### config.mk
export PLATFORM = asap7
export DESIGN_NAME = rotating_banner_ctrl
export DESIGN_NICKNAME = d
export VERILOG_FILES = /design/src/rtl/rotating_banner_ctrl.sv
export SDC_FILE = /design/constraint.sdc
export NUM_CORES = 1
export LEC_CHECK = 0
export BUFFER_PORTS_ARGS = -buffer_cell BUFx2_ASAP7_75t_R
export CAP_MARGIN = 15
export CELL_PAD_IN_SITES_DETAIL_PLACEMENT = 0
export CELL_PAD_IN_SITES_GLOBAL_PLACEMENT = 1
export CORE_UTILIZATION = 51
export CORNER = BC
export CTS_CLUSTER_DIAMETER = 15
export DETAILED_ROUTE_END_ITERATION = 10
export PLACE_DENSITY = 0.9
export SYNTH_ARGS = -nofsm -noshare
export SYNTH_HDL_FRONTEND = slang
export SYNTH_SLANG_ARGS = --single-unit
### constraint.sdc
# times in ps, capacitances in fF
create_clock -name clk_i -period 490 [get_ports clk_i]
set_clock_uncertainty 20 [all_clocks]
set_input_delay 98 -clock clk_i [delete_from_list [all_inputs] [get_ports clk_i]]
set_output_delay 98 -clock clk_i [all_outputs]
set_load 2 [all_outputs]
### src/rtl/rotating_banner_ctrl.sv
// rotating_banner_ctrl
//
// Drives a time-multiplexed, active-low seven-segment display of NUM_DIGITS
// digits. The display shows a NUM_DIGITS-wide window into a MSG_LEN-symbol
// message that the host can rewrite at runtime. The window rotates left or
// right once every 2**TICK_W enabled, unpaused cycles. Each digit is strobed
// for 2**REFRESH_W cycles.
//
// Ports
//   clk_i       system clock
//   rst_ni      asynchronous active-low reset
//   en_i        1 = display on; 0 = anodes off, rotation frozen
//   dir_i       0 = rotate left (pos increments), 1 = rotate right
//   pause_i     1 = freeze rotation, scanning continues
//   msg_we_i    message write strobe
//   msg_addr_i  message write index (indices >= MSG_LEN are ignored)
//   msg_data_i  [4] = blank flag, [3:0] = hex symbol
//   an_o        active-low one-hot anode select
//   sseg_o      active-low segments {g,f,e,d,c,b,a}
//   dp_o        active-low decimal point, marks message index 0
//   pos_o       current window start index
module rotating_banner_ctrl #(
    parameter int NUM_DIGITS = 4,
    parameter int MSG_LEN    = 10,
    parameter int TICK_W     = 12,
    parameter int REFRESH_W  = 8
) (
    input  logic                  clk_i,
    input  logic                  rst_ni,
    input  logic                  en_i,
    input  logic                  dir_i,
    input  logic                  pause_i,
    input  logic                  msg_we_i,
    input  logic [3:0]            msg_addr_i,
    input  logic [4:0]            msg_data_i,
    output logic [NUM_DIGITS-1:0] an_o,
    output logic [6:0]            sseg_o,
    output logic                  dp_o,
    output logic [3:0]            pos_o
);

    localparam logic [3:0] LAST_POS   = 4'(MSG_LEN - 1);
    localparam logic [2:0] LAST_DIGIT = 3'(NUM_DIGITS - 1);
    localparam logic [4:0] MSG_LEN_W  = 5'(MSG_LEN);

    // Window start after one rotation step in the requested direction.
    function automatic logic [3:0] next_pos(input logic [3:0] pos, input logic dir);
        if (!dir) begin
            return (pos == LAST_POS) ? 4'd0 : pos + 4'd1;
        end
        return (pos == 4'd0) ? LAST_POS : pos - 4'd1;
    endfunction

    // The raw index sum never reaches 2*MSG_LEN, so a single conditional
    // subtract is a complete modulo.
    function automatic logic [3:0] wrap_index(input logic [4:0] sum);
        if (sum >= MSG_LEN_W) begin
            return 4'(sum - MSG_LEN_W);
        end
        return sum[3:0];
    endfunction

    // Active-low hex decode; bit 4 of the symbol blanks the digit.
    function automatic logic [6:0] seg_decode(input logic [4:0] sym);
        if (sym[4]) begin
            return 7'h7F;
        end
        case (sym[3:0])
            4'h0: return 7'b1000000;
            4'h1: return 7'b1111001;
            4'h2: return 7'b0100100;
            4'h3: return 7'b0110000;
            4'h4: return 7'b0011001;
            4'h5: return 7'b0010010;
            4'h6: return 7'b0000010;
            4'h7: return 7'b1111000;
            4'h8: return 7'b0000000;
            4'h9: return 7'b0010000;
            4'hA: return 7'b0001000;
            4'hB: return 7'b0000011;
            4'hC: return 7'b1000110;
            4'hD: return 7'b0100001;
            4'hE: return 7'b0000110;
            default: return 7'b0001110;
        endcase
    endfunction

    logic [TICK_W-1:0]     tick_cnt_p0;
    logic [REFRESH_W-1:0]  refresh_cnt_p0;
    logic [2:0]            scan_idx_p0;
    logic [3:0]            pos_p0;
    logic [4:0]            msg_p0 [MSG_LEN];
    logic                  vld_p0;
    logic                  rot_run_p0;
    logic [4:0]            sum_p0;
    logic [3:0]            idx_p0;
    logic [4:0]            sym_p0;
    logic [NUM_DIGITS-1:0] an_nxt_p0;

    logic [NUM_DIGITS-1:0] an_p1;
    logic [6:0]            sseg_p1;
    logic                  dp_p1;

    assign vld_p0     = en_i;
    assign rot_run_p0 = en_i && !pause_i;

    // Stage p0: prescalers, window position, scan index
    always_ff @(posedge clk_i or negedge rst_ni) begin
        if (!rst_ni) begin
            tick_cnt_p0    <= '0;
            refresh_cnt_p0 <= '0;
            scan_idx_p0    <= '0;
            pos_p0         <= '0;
        end else begin
            refresh_cnt_p0 <= refresh_cnt_p0 + 1'b1;
            if (&refresh_cnt_p0) begin
                scan_idx_p0 <= (scan_idx_p0 == LAST_DIGIT) ? 3'd0 : scan_idx_p0 + 3'd1;
            end
            if (rot_run_p0) begin
                tick_cnt_p0 <= tick_cnt_p0 + 1'b1;
                if (&tick_cnt_p0) begin
                    pos_p0 <= next_pos(pos_p0, dir_i);
                end
            end
        end
    end

    // Message store. Out-of-range addresses match no entry and are dropped.
    always_ff @(posedge clk_i or negedge rst_ni) begin
        if (!rst_ni) begin
            for (int i = 0; i < MSG_LEN; i++) begin
                msg_p0[i] <= {1'b0, 4'(i)};
            end
        end else begin
            for (int i = 0; i < MSG_LEN; i++) begin
                if (msg_we_i && (msg_addr_i == 4'(i))) begin
                    msg_p0[i] <= msg_data_i;
                end
            end
        end
    end

    // Digit k shows message index (pos + NUM_DIGITS-1-k) mod MSG_LEN.
    always_comb begin
        sum_p0 = {1'b0, pos_p0} + {2'b00, LAST_DIGIT - scan_idx_p0};
        idx_p0 = wrap_index(sum_p0);
        sym_p0 = 5'h10;
        for (int i = 0; i < MSG_LEN; i++) begin
            if (idx_p0 == 4'(i)) begin
                sym_p0 = msg_p0[i];
            end
        end
        for (int i = 0; i < NUM_DIGITS; i++) begin
            an_nxt_p0[i] = (scan_idx_p0 != 3'(i));
        end
    end

    // Stage p1: registered display drive
    always_ff @(posedge clk_i or negedge rst_ni) begin
        if (!rst_ni) begin
            an_p1   <= '1;
            sseg_p1 <= 7'h7F;
            dp_p1   <= 1'b1;
        end else if (!vld_p0) begin
            an_p1   <= '1;
            sseg_p1 <= 7'h7F;
            dp_p1   <= 1'b1;
        end else begin
            an_p1   <= an_nxt_p0;
            sseg_p1 <= seg_decode(sym_p0);
            dp_p1   <= (idx_p0 != 4'd0);
        end
    end

    assign an_o   = an_p1;
    assign sseg_o = sseg_p1;
    assign dp_o   = dp_p1;
    assign pos_o  = pos_p0;

endmodule

==> impl_metrics.csv, run 1 <==
group,metric,value,unit
outcome,status,"finished, final reports clean",
timing,setup-tns-final,0,ps
clock_tree,cts_tree,"built",
place,place_ws,25.06,ps
timing,highest_achievable_clock_rate,2.111,GHz
clock_tree,worstSkewPairLatency,48,ps
job,drv_cap,0,
routing,route.antenna.remaining_nets,0,
timing,slew_headroom,55.77,%
timing,grt_setup_unrepaired,"false",
timing,minimum_setup_slack_in_the_final_design,16.18,ps
min_path,hold_path.class,"reg -> reg",
timing,final-max-slew-violation-count,0,
routing,drt-total-wl,1289,um
layout,antennaDiodeCount,0,
place,dpl.hpwl,945.7,um
critical_path,critPathRequiredTime,504,ps
critical_path,worstSetupEndpointType,"flip-flop",
synth,cell_types_with_the_highest_counts_after_synthesis,"DFFASRHQNx1_ASAP7_75t_R, NAND2x1_ASAP7_75t_R, OA21x2_ASAP7_75t_R",
critical_path,worst_ep_arrival_time,488,ps
floorplanning,floorplan.die_area,195.7,um2
layout,syn2layout_area_growth,11.69,%
grt,grt_start_max_net_pins,55,
timing,worst_slew_pin_slew,141.5,ps
critical_path,worstSetupStartpointType,"flip-flop",
synth,netlist_instances,479,
place,buffer_ports.inserted,30,
floorplanning,die_w,13.99,um
routing,avgViaCountPerCell,6.957,
layout,utilization,57.75,%
clock_tree,cts.htree.levels,3,
synth,synth.avg_cell_area,0.1530,um2
routing,routed_length_per_placed_instance,1.896,um
floorplanning,i_o_pin_cnt,31,
synth,yosysWarnings,1,
clock_tree,hold_buffers,0,
clock_tree,ctsResizeCount,0,
layout,final_layout_size_suffix_gt1_share,30.24,%
critical_path,path_class,"reg -> reg",
grt,grt_use_total,8.444,%
grt,first_pass_grt_wire_length,2116,um
floorplanning,coreArea,141.8,um2
synth,synth_ff_type,"DFFASRHQNx1_ASAP7_75t_R",
clock_tree,max-clock-path-buffers,2,
synth,yosys-top-cells-area,"DFFASRHQNx1_ASAP7_75t_R, OA21x2_ASAP7_75t_R, NAND2x1_ASAP7_75t_R",
grt,globalRouteOverflowTotal,0,
critical_path,critical_path.max_fanout,10,
synth,synth.ff_latch_count,89,
clock_tree,cts_buffers,9,
timing,finalHoldViolations,0,
synth,async_flop_share,100.0,%
pwr,power_density,16190,nW/um2
clock_tree,worst_setup_hold_path_clk_slew,18,ps
routing,drc,0,
pwr,p_leak,42.02,nW
routing,vias,4731,
timing,setup_violations,0,
synth,synth_cell_type_count,43,
synth,post_synth_instance_area,73.31,um2
clock_tree,tritoncts_num_sinks,89,
synth,netlist.area_leader.share,46.02,%
layout,nets,604,
clock_tree,clockRootBuffer,"BUFx4_ASAP7_75t_R",
synth,synth_area_leader_cell,"DFFASRHQNx1_ASAP7_75t_R",
routing,initialDrtViolationCount,87,
timing,finalCritPeriodShare,96.70,%
timing,fin_crit,473.8,ps
routing,dr.pass1.iters,4,
synth,synth.yosys.seq_area_share,46.02,%
synth,most_frequent_cell_after_synthesis,"DFFASRHQNx1_ASAP7_75t_R",
floorplanning,floorplan.initialDensity,51.71,%
floorplanning,chipHeight,13.99,um
pwr,vdd.ir_drop.worst,6711,uV
floorplanning,placement_rows,44,
place,gp_congestion,0.5649,
clock_tree,postCtsSetupRepairBufs,0,
grt,first_global_vias,4259,
placed cells by master (no fill, tap or decap), types with 6 or more instances in the layout:
cell,count
XOR2x2_ASAP7_75t_R,13
INVx1_ASAP7_75t_R,29
BUFx2_ASAP7_75t_R,32
OR2x2_ASAP7_75t_R,9
AO21x1_ASAP7_75t_R,26
OA21x2_ASAP7_75t_R,55
OR4x1_ASAP7_75t_R,12
TIEHIx1_ASAP7_75t_R,89
OR3x1_ASAP7_75t_R,33
AND2x2_ASAP7_75t_R,19
AO221x1_ASAP7_75t_R,7
NAND2x1_ASAP7_75t_R,59
AND3x1_ASAP7_75t_R,9
OAI21x1_ASAP7_75t_R,11
BUFx4_ASAP7_75t_R,9
XNOR2x2_ASAP7_75t_R,9
NOR2x1_ASAP7_75t_R,21
AND4x1_ASAP7_75t_R,6
DFFASRHQNx1_ASAP7_75t_R,89
state kept, by name, summed over array words and instances, names as in the netlist:
signal / cells
msg_p0: 50
tick_cnt_p0: 12
refresh_cnt_p0: 8
sseg_o: 7
an_o: 4
pos_o: 4
scan_idx_p0: 3
dp_o: 1
final cells by class:
type                            count  area, um2
Tap cell                           88      2.566
Multi-Input combinational cell    333      36.00
Clock buffer                       13      1.473
Clock inverter                      2     0.1458
Fill cell                         747      59.89
Inverter                           32      1.473
Tie cell                           89      3.893
Sequential cell                    89      33.74
Timing Repair Buffer               34      2.595
path summary, 6_finish.rpt:
path | start | endpoint | slack, ps | depth (start not counted)
setup / recovery | pos_o[1] | sseg_o[3] | 16 | 12
hold / removal | refresh_cnt_p0[0] | refresh_cnt_p0[0] | 20 | 0
setup reg to reg | pos_o[1] | sseg_o[3] | 16 | 12
hold reg to reg | refresh_cnt_p0[0] | refresh_cnt_p0[0] | 20 | 0
max in group asynchronous | rst_ni | msg_p0[27] | 282 | 2
min in group asynchronous | rst_ni | tick_cnt_p0[0] | 56 | 1
worst max-delay path, stage by stage (launching register included):
cell,delay [ps]
DFFASRHQNx1_ASAP7_75t_R,60
INVx1_ASAP7_75t_R,28
FAx1_ASAP7_75t_R,99
NAND2x1_ASAP7_75t_R,37
NOR2x1_ASAP7_75t_R,23
AO32x1_ASAP7_75t_R,27
OR4x1_ASAP7_75t_R,33
AND3x1_ASAP7_75t_R,23
OR3x1_ASAP7_75t_R,27
AO211x2_ASAP7_75t_R,29
OR4x1_ASAP7_75t_R,32
OAI21x1_ASAP7_75t_R,7
OR4x1_ASAP7_75t_R,14
per-stage QoR:
stage          power (W)  cell area, um2  hold WS, ps  cells
4_1_cts         0.001324           81.88        20.38    680
5_1_grt         0.001371           81.88        21.73    680
3_3_place_gp    0.001155           80.26        21.58    665
3_5_place_dp    0.001166           80.26        22.88    665
2_1_floorplan   0.001106           77.16        20.26    567
6_report        0.001325           81.88        20.33    680
per-layer routing:
| layer | track usage [%] | wire [um] | share of wire [%] | vias up |
|---|---|---|---|---|
| M6 | 0 | 0 | 0 | 0 |
| M3 | 16.63 | 648 | 50 | 247 |
| M7 | 0 | 0 | 0 | - |
| M5 | 2.815 | 35 | 2.7 | 0 |
| M1 | - | - | - | 1774 |
| M4 | 2.083 | 112 | 8.7 | 30 |
| M2 | 19.89 | 493 | 38 | 2680 |
where the power goes:
group	total (W)	internal [W]	switching, W	leakage [nW]
clock	0.000161	0.0000740	0.0000869	1.25
sequential	0.000384	0.000333	0.0000518	10.8
combinational	0.000780	0.000382	0.000398	29.9
total	0.00133	0.000788	0.000537	42.0
logic make-up after synthesis:
family	synth area share [%]
simple gates	21.76
other cells	0.05967
buf+inv	4.813
fa+ha+maj	0.4574
flops	46.02
compound gates	21.60
xor+xnor	5.290
(Power assumes the default switching activity.)
==> run 2, diff against run 1 <==
--- a/config.mk
+++ b/config.mk
@@ -13,7 +13,7 @@
 export CORNER = BC
 export CTS_CLUSTER_DIAMETER = 15
 export DETAILED_ROUTE_END_ITERATION = 10
-export PLACE_DENSITY = 0.9
+export PLACE_DENSITY = 0.83
 export SYNTH_ARGS = -nofsm -noshare
 export SYNTH_HDL_FRONTEND = slang
 export SYNTH_SLANG_ARGS = --single-unit
==> impl_metrics.csv, run 2 (synthesized netlist as in run 1, its figures left out) <==
group,metric,value,unit
layout,multi_input_combinational_cell_area,36.00,um2
timing,final-max-slew-violation-count,0,
timing,hold-worst-slack,20.78,ps
layout,most-common-layout-cells,"DFFASRHQNx1_ASAP7_75t_R, TIEHIx1_ASAP7_75t_R, NAND2x1_ASAP7_75t_R, OA21x2_ASAP7_75t_R, OR3x1_ASAP7_75t_R",
routing,wl_m3,637,um
place,buffer_ports.inserted,30,
job,drv_cap,0,
clock_tree,worst_setup_hold_path_clk_slew,18,ps
clock_tree,ctsResizeCount,0,
grt,grt_use_total,8.417,%
floorplanning,coreArea,141.8,um2
grt,first_global_vias,4277,
layout,finalInstanceArea,81.97,um2
pwr,clkPwrFrac,12.2,%
critical_path,critical_path.max_fanout,10,
timing,slew_headroom,49.65,%
routing,drt-total-wl,1295,um
clock_tree,hold_buffers,0,
pwr,net-switching-power,0.0005388,W
timing,setup_violations,0,
routing,initialDrtViolationCount,106,
floorplanning,floorplan.die_area,195.7,um2
routing,route.antenna.remaining_nets,0,
min_path,hold_path.class,"reg -> reg",
layout,layout.filler_cells,778,
place,gp_congestion,0.5882,
clock_tree,clockRootBuffer,"BUFx4_ASAP7_75t_R",
timing,finalCritPeriodShare,84.92,%
clock_tree,cts_buffers,9,
layout,largest-register,"msg_p0",
timing,highest_achievable_clock_rate,2.403,GHz
timing,fin_crit,416.1,ps
critical_path,critPathRequiredTime,505,ps
critical_path,path_class,"reg -> reg",
pwr,power_density,16220,nW/um2
timing,minimum_setup_slack_in_the_final_design,73.92,ps
pwr,p_seq_share,28.9,%
place,detailed_place.area,80.35,um2
place,place_ws,80.15,ps
clock_tree,cts.htree.levels,3,
layout,seq_area,33.74,um2
layout,antennaDiodeCount,0,
routing,routed_length_per_placed_instance,1.902,um
outcome,status,"finished, final reports clean",
clock_tree,cts_tree,"built",
routing,vias,4791,
timing,grt_setup_unrepaired,"false",
layout,syn2layout_area_growth,11.81,%
timing,worst_slew_pin_slew,161.1,ps
critical_path,worstSetupEndpointType,"flip-flop",
floorplanning,chipHeight,13.99,um
floorplanning,placement_rows,44,
routing,dr.pass1.iters,4,
routing,drc,0,
clock_tree,worstSkewPairLatency,48,ps
timing,finalHoldViolations,0,
floorplanning,floorplan.initialDensity,51.71,%
floorplanning,die_w,13.99,um
clock_tree,max-clock-path-buffers,2,
timing,setup-tns-final,0,ps
grt,globalRouteOverflowTotal,0,
pwr,p_leak,42.09,nW
grt,first_pass_grt_wire_length,2107,um
pwr,netSwitchingFraction,40.53,%
routing,routedLengthm2,526,um
critical_path,worst_ep_arrival_time,431,ps
place,dpl.hpwl,935,um
routing,m4RoutedLength,105,um
critical_path,worstSetupStartpointType,"flip-flop",
layout,nets,605,
layout,largest_register_ffs,50,
routing,avgViaCountPerCell,7.035,
floorplanning,i_o_pin_cnt,31,
clock_tree,postCtsSetupRepairBufs,0,
clock_tree,tritoncts_num_sinks,89,
pwr,comb_power_share,58.9,%
pwr,fin_total_pwr,0.001329,W
pwr,intPower,0.0007905,W
pwr,vdd.ir_drop.worst,5519,uV
grt,grt_start_max_net_pins,50,
layout,final_layout_size_suffix_gt1_share,30.35,%
layout,biggestRegsByFlops,"msg_p0: 50 flops, tick_cnt_p0: 12 flops, refresh_cnt_p0: 8 flops",
run 2: cell count changes in the layout (fill, tap and decap cells not counted), sizes merged:
cell  delta
BUF      +1
run 2: worst paths after layout:
kind	from	to	slack, ps	depth (start not counted)
min	refresh_cnt_p0[0]	refresh_cnt_p0[0]	21	0
max in group asynchronous	rst_ni	msg_p0[0]	291	2
max	pos_o[1]	sseg_o[3]	74	13
min reg2reg	refresh_cnt_p0[0]	refresh_cnt_p0[0]	21	0
max reg2reg	pos_o[1]	sseg_o[3]	74	13
min in group asynchronous	rst_ni	tick_cnt_p0[0]	60	1
run 2: area by class of cell:
cell class                      count  area share [%]
Multi-Input combinational cell    333           43.92
Sequential cell                    89           41.16
Tie cell                           89           4.749
Timing Repair Buffer               35           3.273
Tap cell                           88           3.131
Clock buffer                       13           1.797
Inverter                           32           1.797
Clock inverter                      2          0.1779
run 2: per-layer routing:
metal / up-vias / part of all wire, % / global-route usage (%)
M7: - / 0 / 0
M6: 0 / 0 / 0
M5: 0 / 2.0 / 2.623
M4: 29 / 8.1 / 2.022
M3: 238 / 49 / 16.19
M2: 2747 / 41 / 20.45
M1: 1777 / - / -
run 2: critical path: stages (launching register included):
cell                     delay (ps)
DFFASRHQNx1_ASAP7_75t_R          60
INVx1_ASAP7_75t_R                26
FAx1_ASAP7_75t_R                 41
BUFx3_ASAP7_75t_R                22
NAND2x1_ASAP7_75t_R              15
NOR2x1_ASAP7_75t_R               21
AO32x1_ASAP7_75t_R               28
OR4x1_ASAP7_75t_R                34
AND3x1_ASAP7_75t_R               24
OR3x1_ASAP7_75t_R                27
AO211x2_ASAP7_75t_R              29
OR4x1_ASAP7_75t_R                32
OAI21x1_ASAP7_75t_R               7
OR4x1_ASAP7_75t_R                14
run 2: power groups by stage:
stage | Sequential (W) | Combinational (W) | Clock [W]
floorplan | 0.000381 | 0.000725 | 0
global placement | 0.000391 | 0.000771 | 0
detailed placement | 0.000391 | 0.000779 | 0
CTS | 0.000384 | 0.000780 | 0.000164
global route | 0.000388 | 0.000813 | 0.000173
finish | 0.000384 | 0.000784 | 0.000162
run 2: stage by stage:
step,utilization (%),std cells
2_1_floorplan,-,567
3_3_place_gp,56.67,666
3_5_place_dp,56.67,666
4_1_cts,57.82,681
5_1_grt,57.82,681
6_report,57.82,681
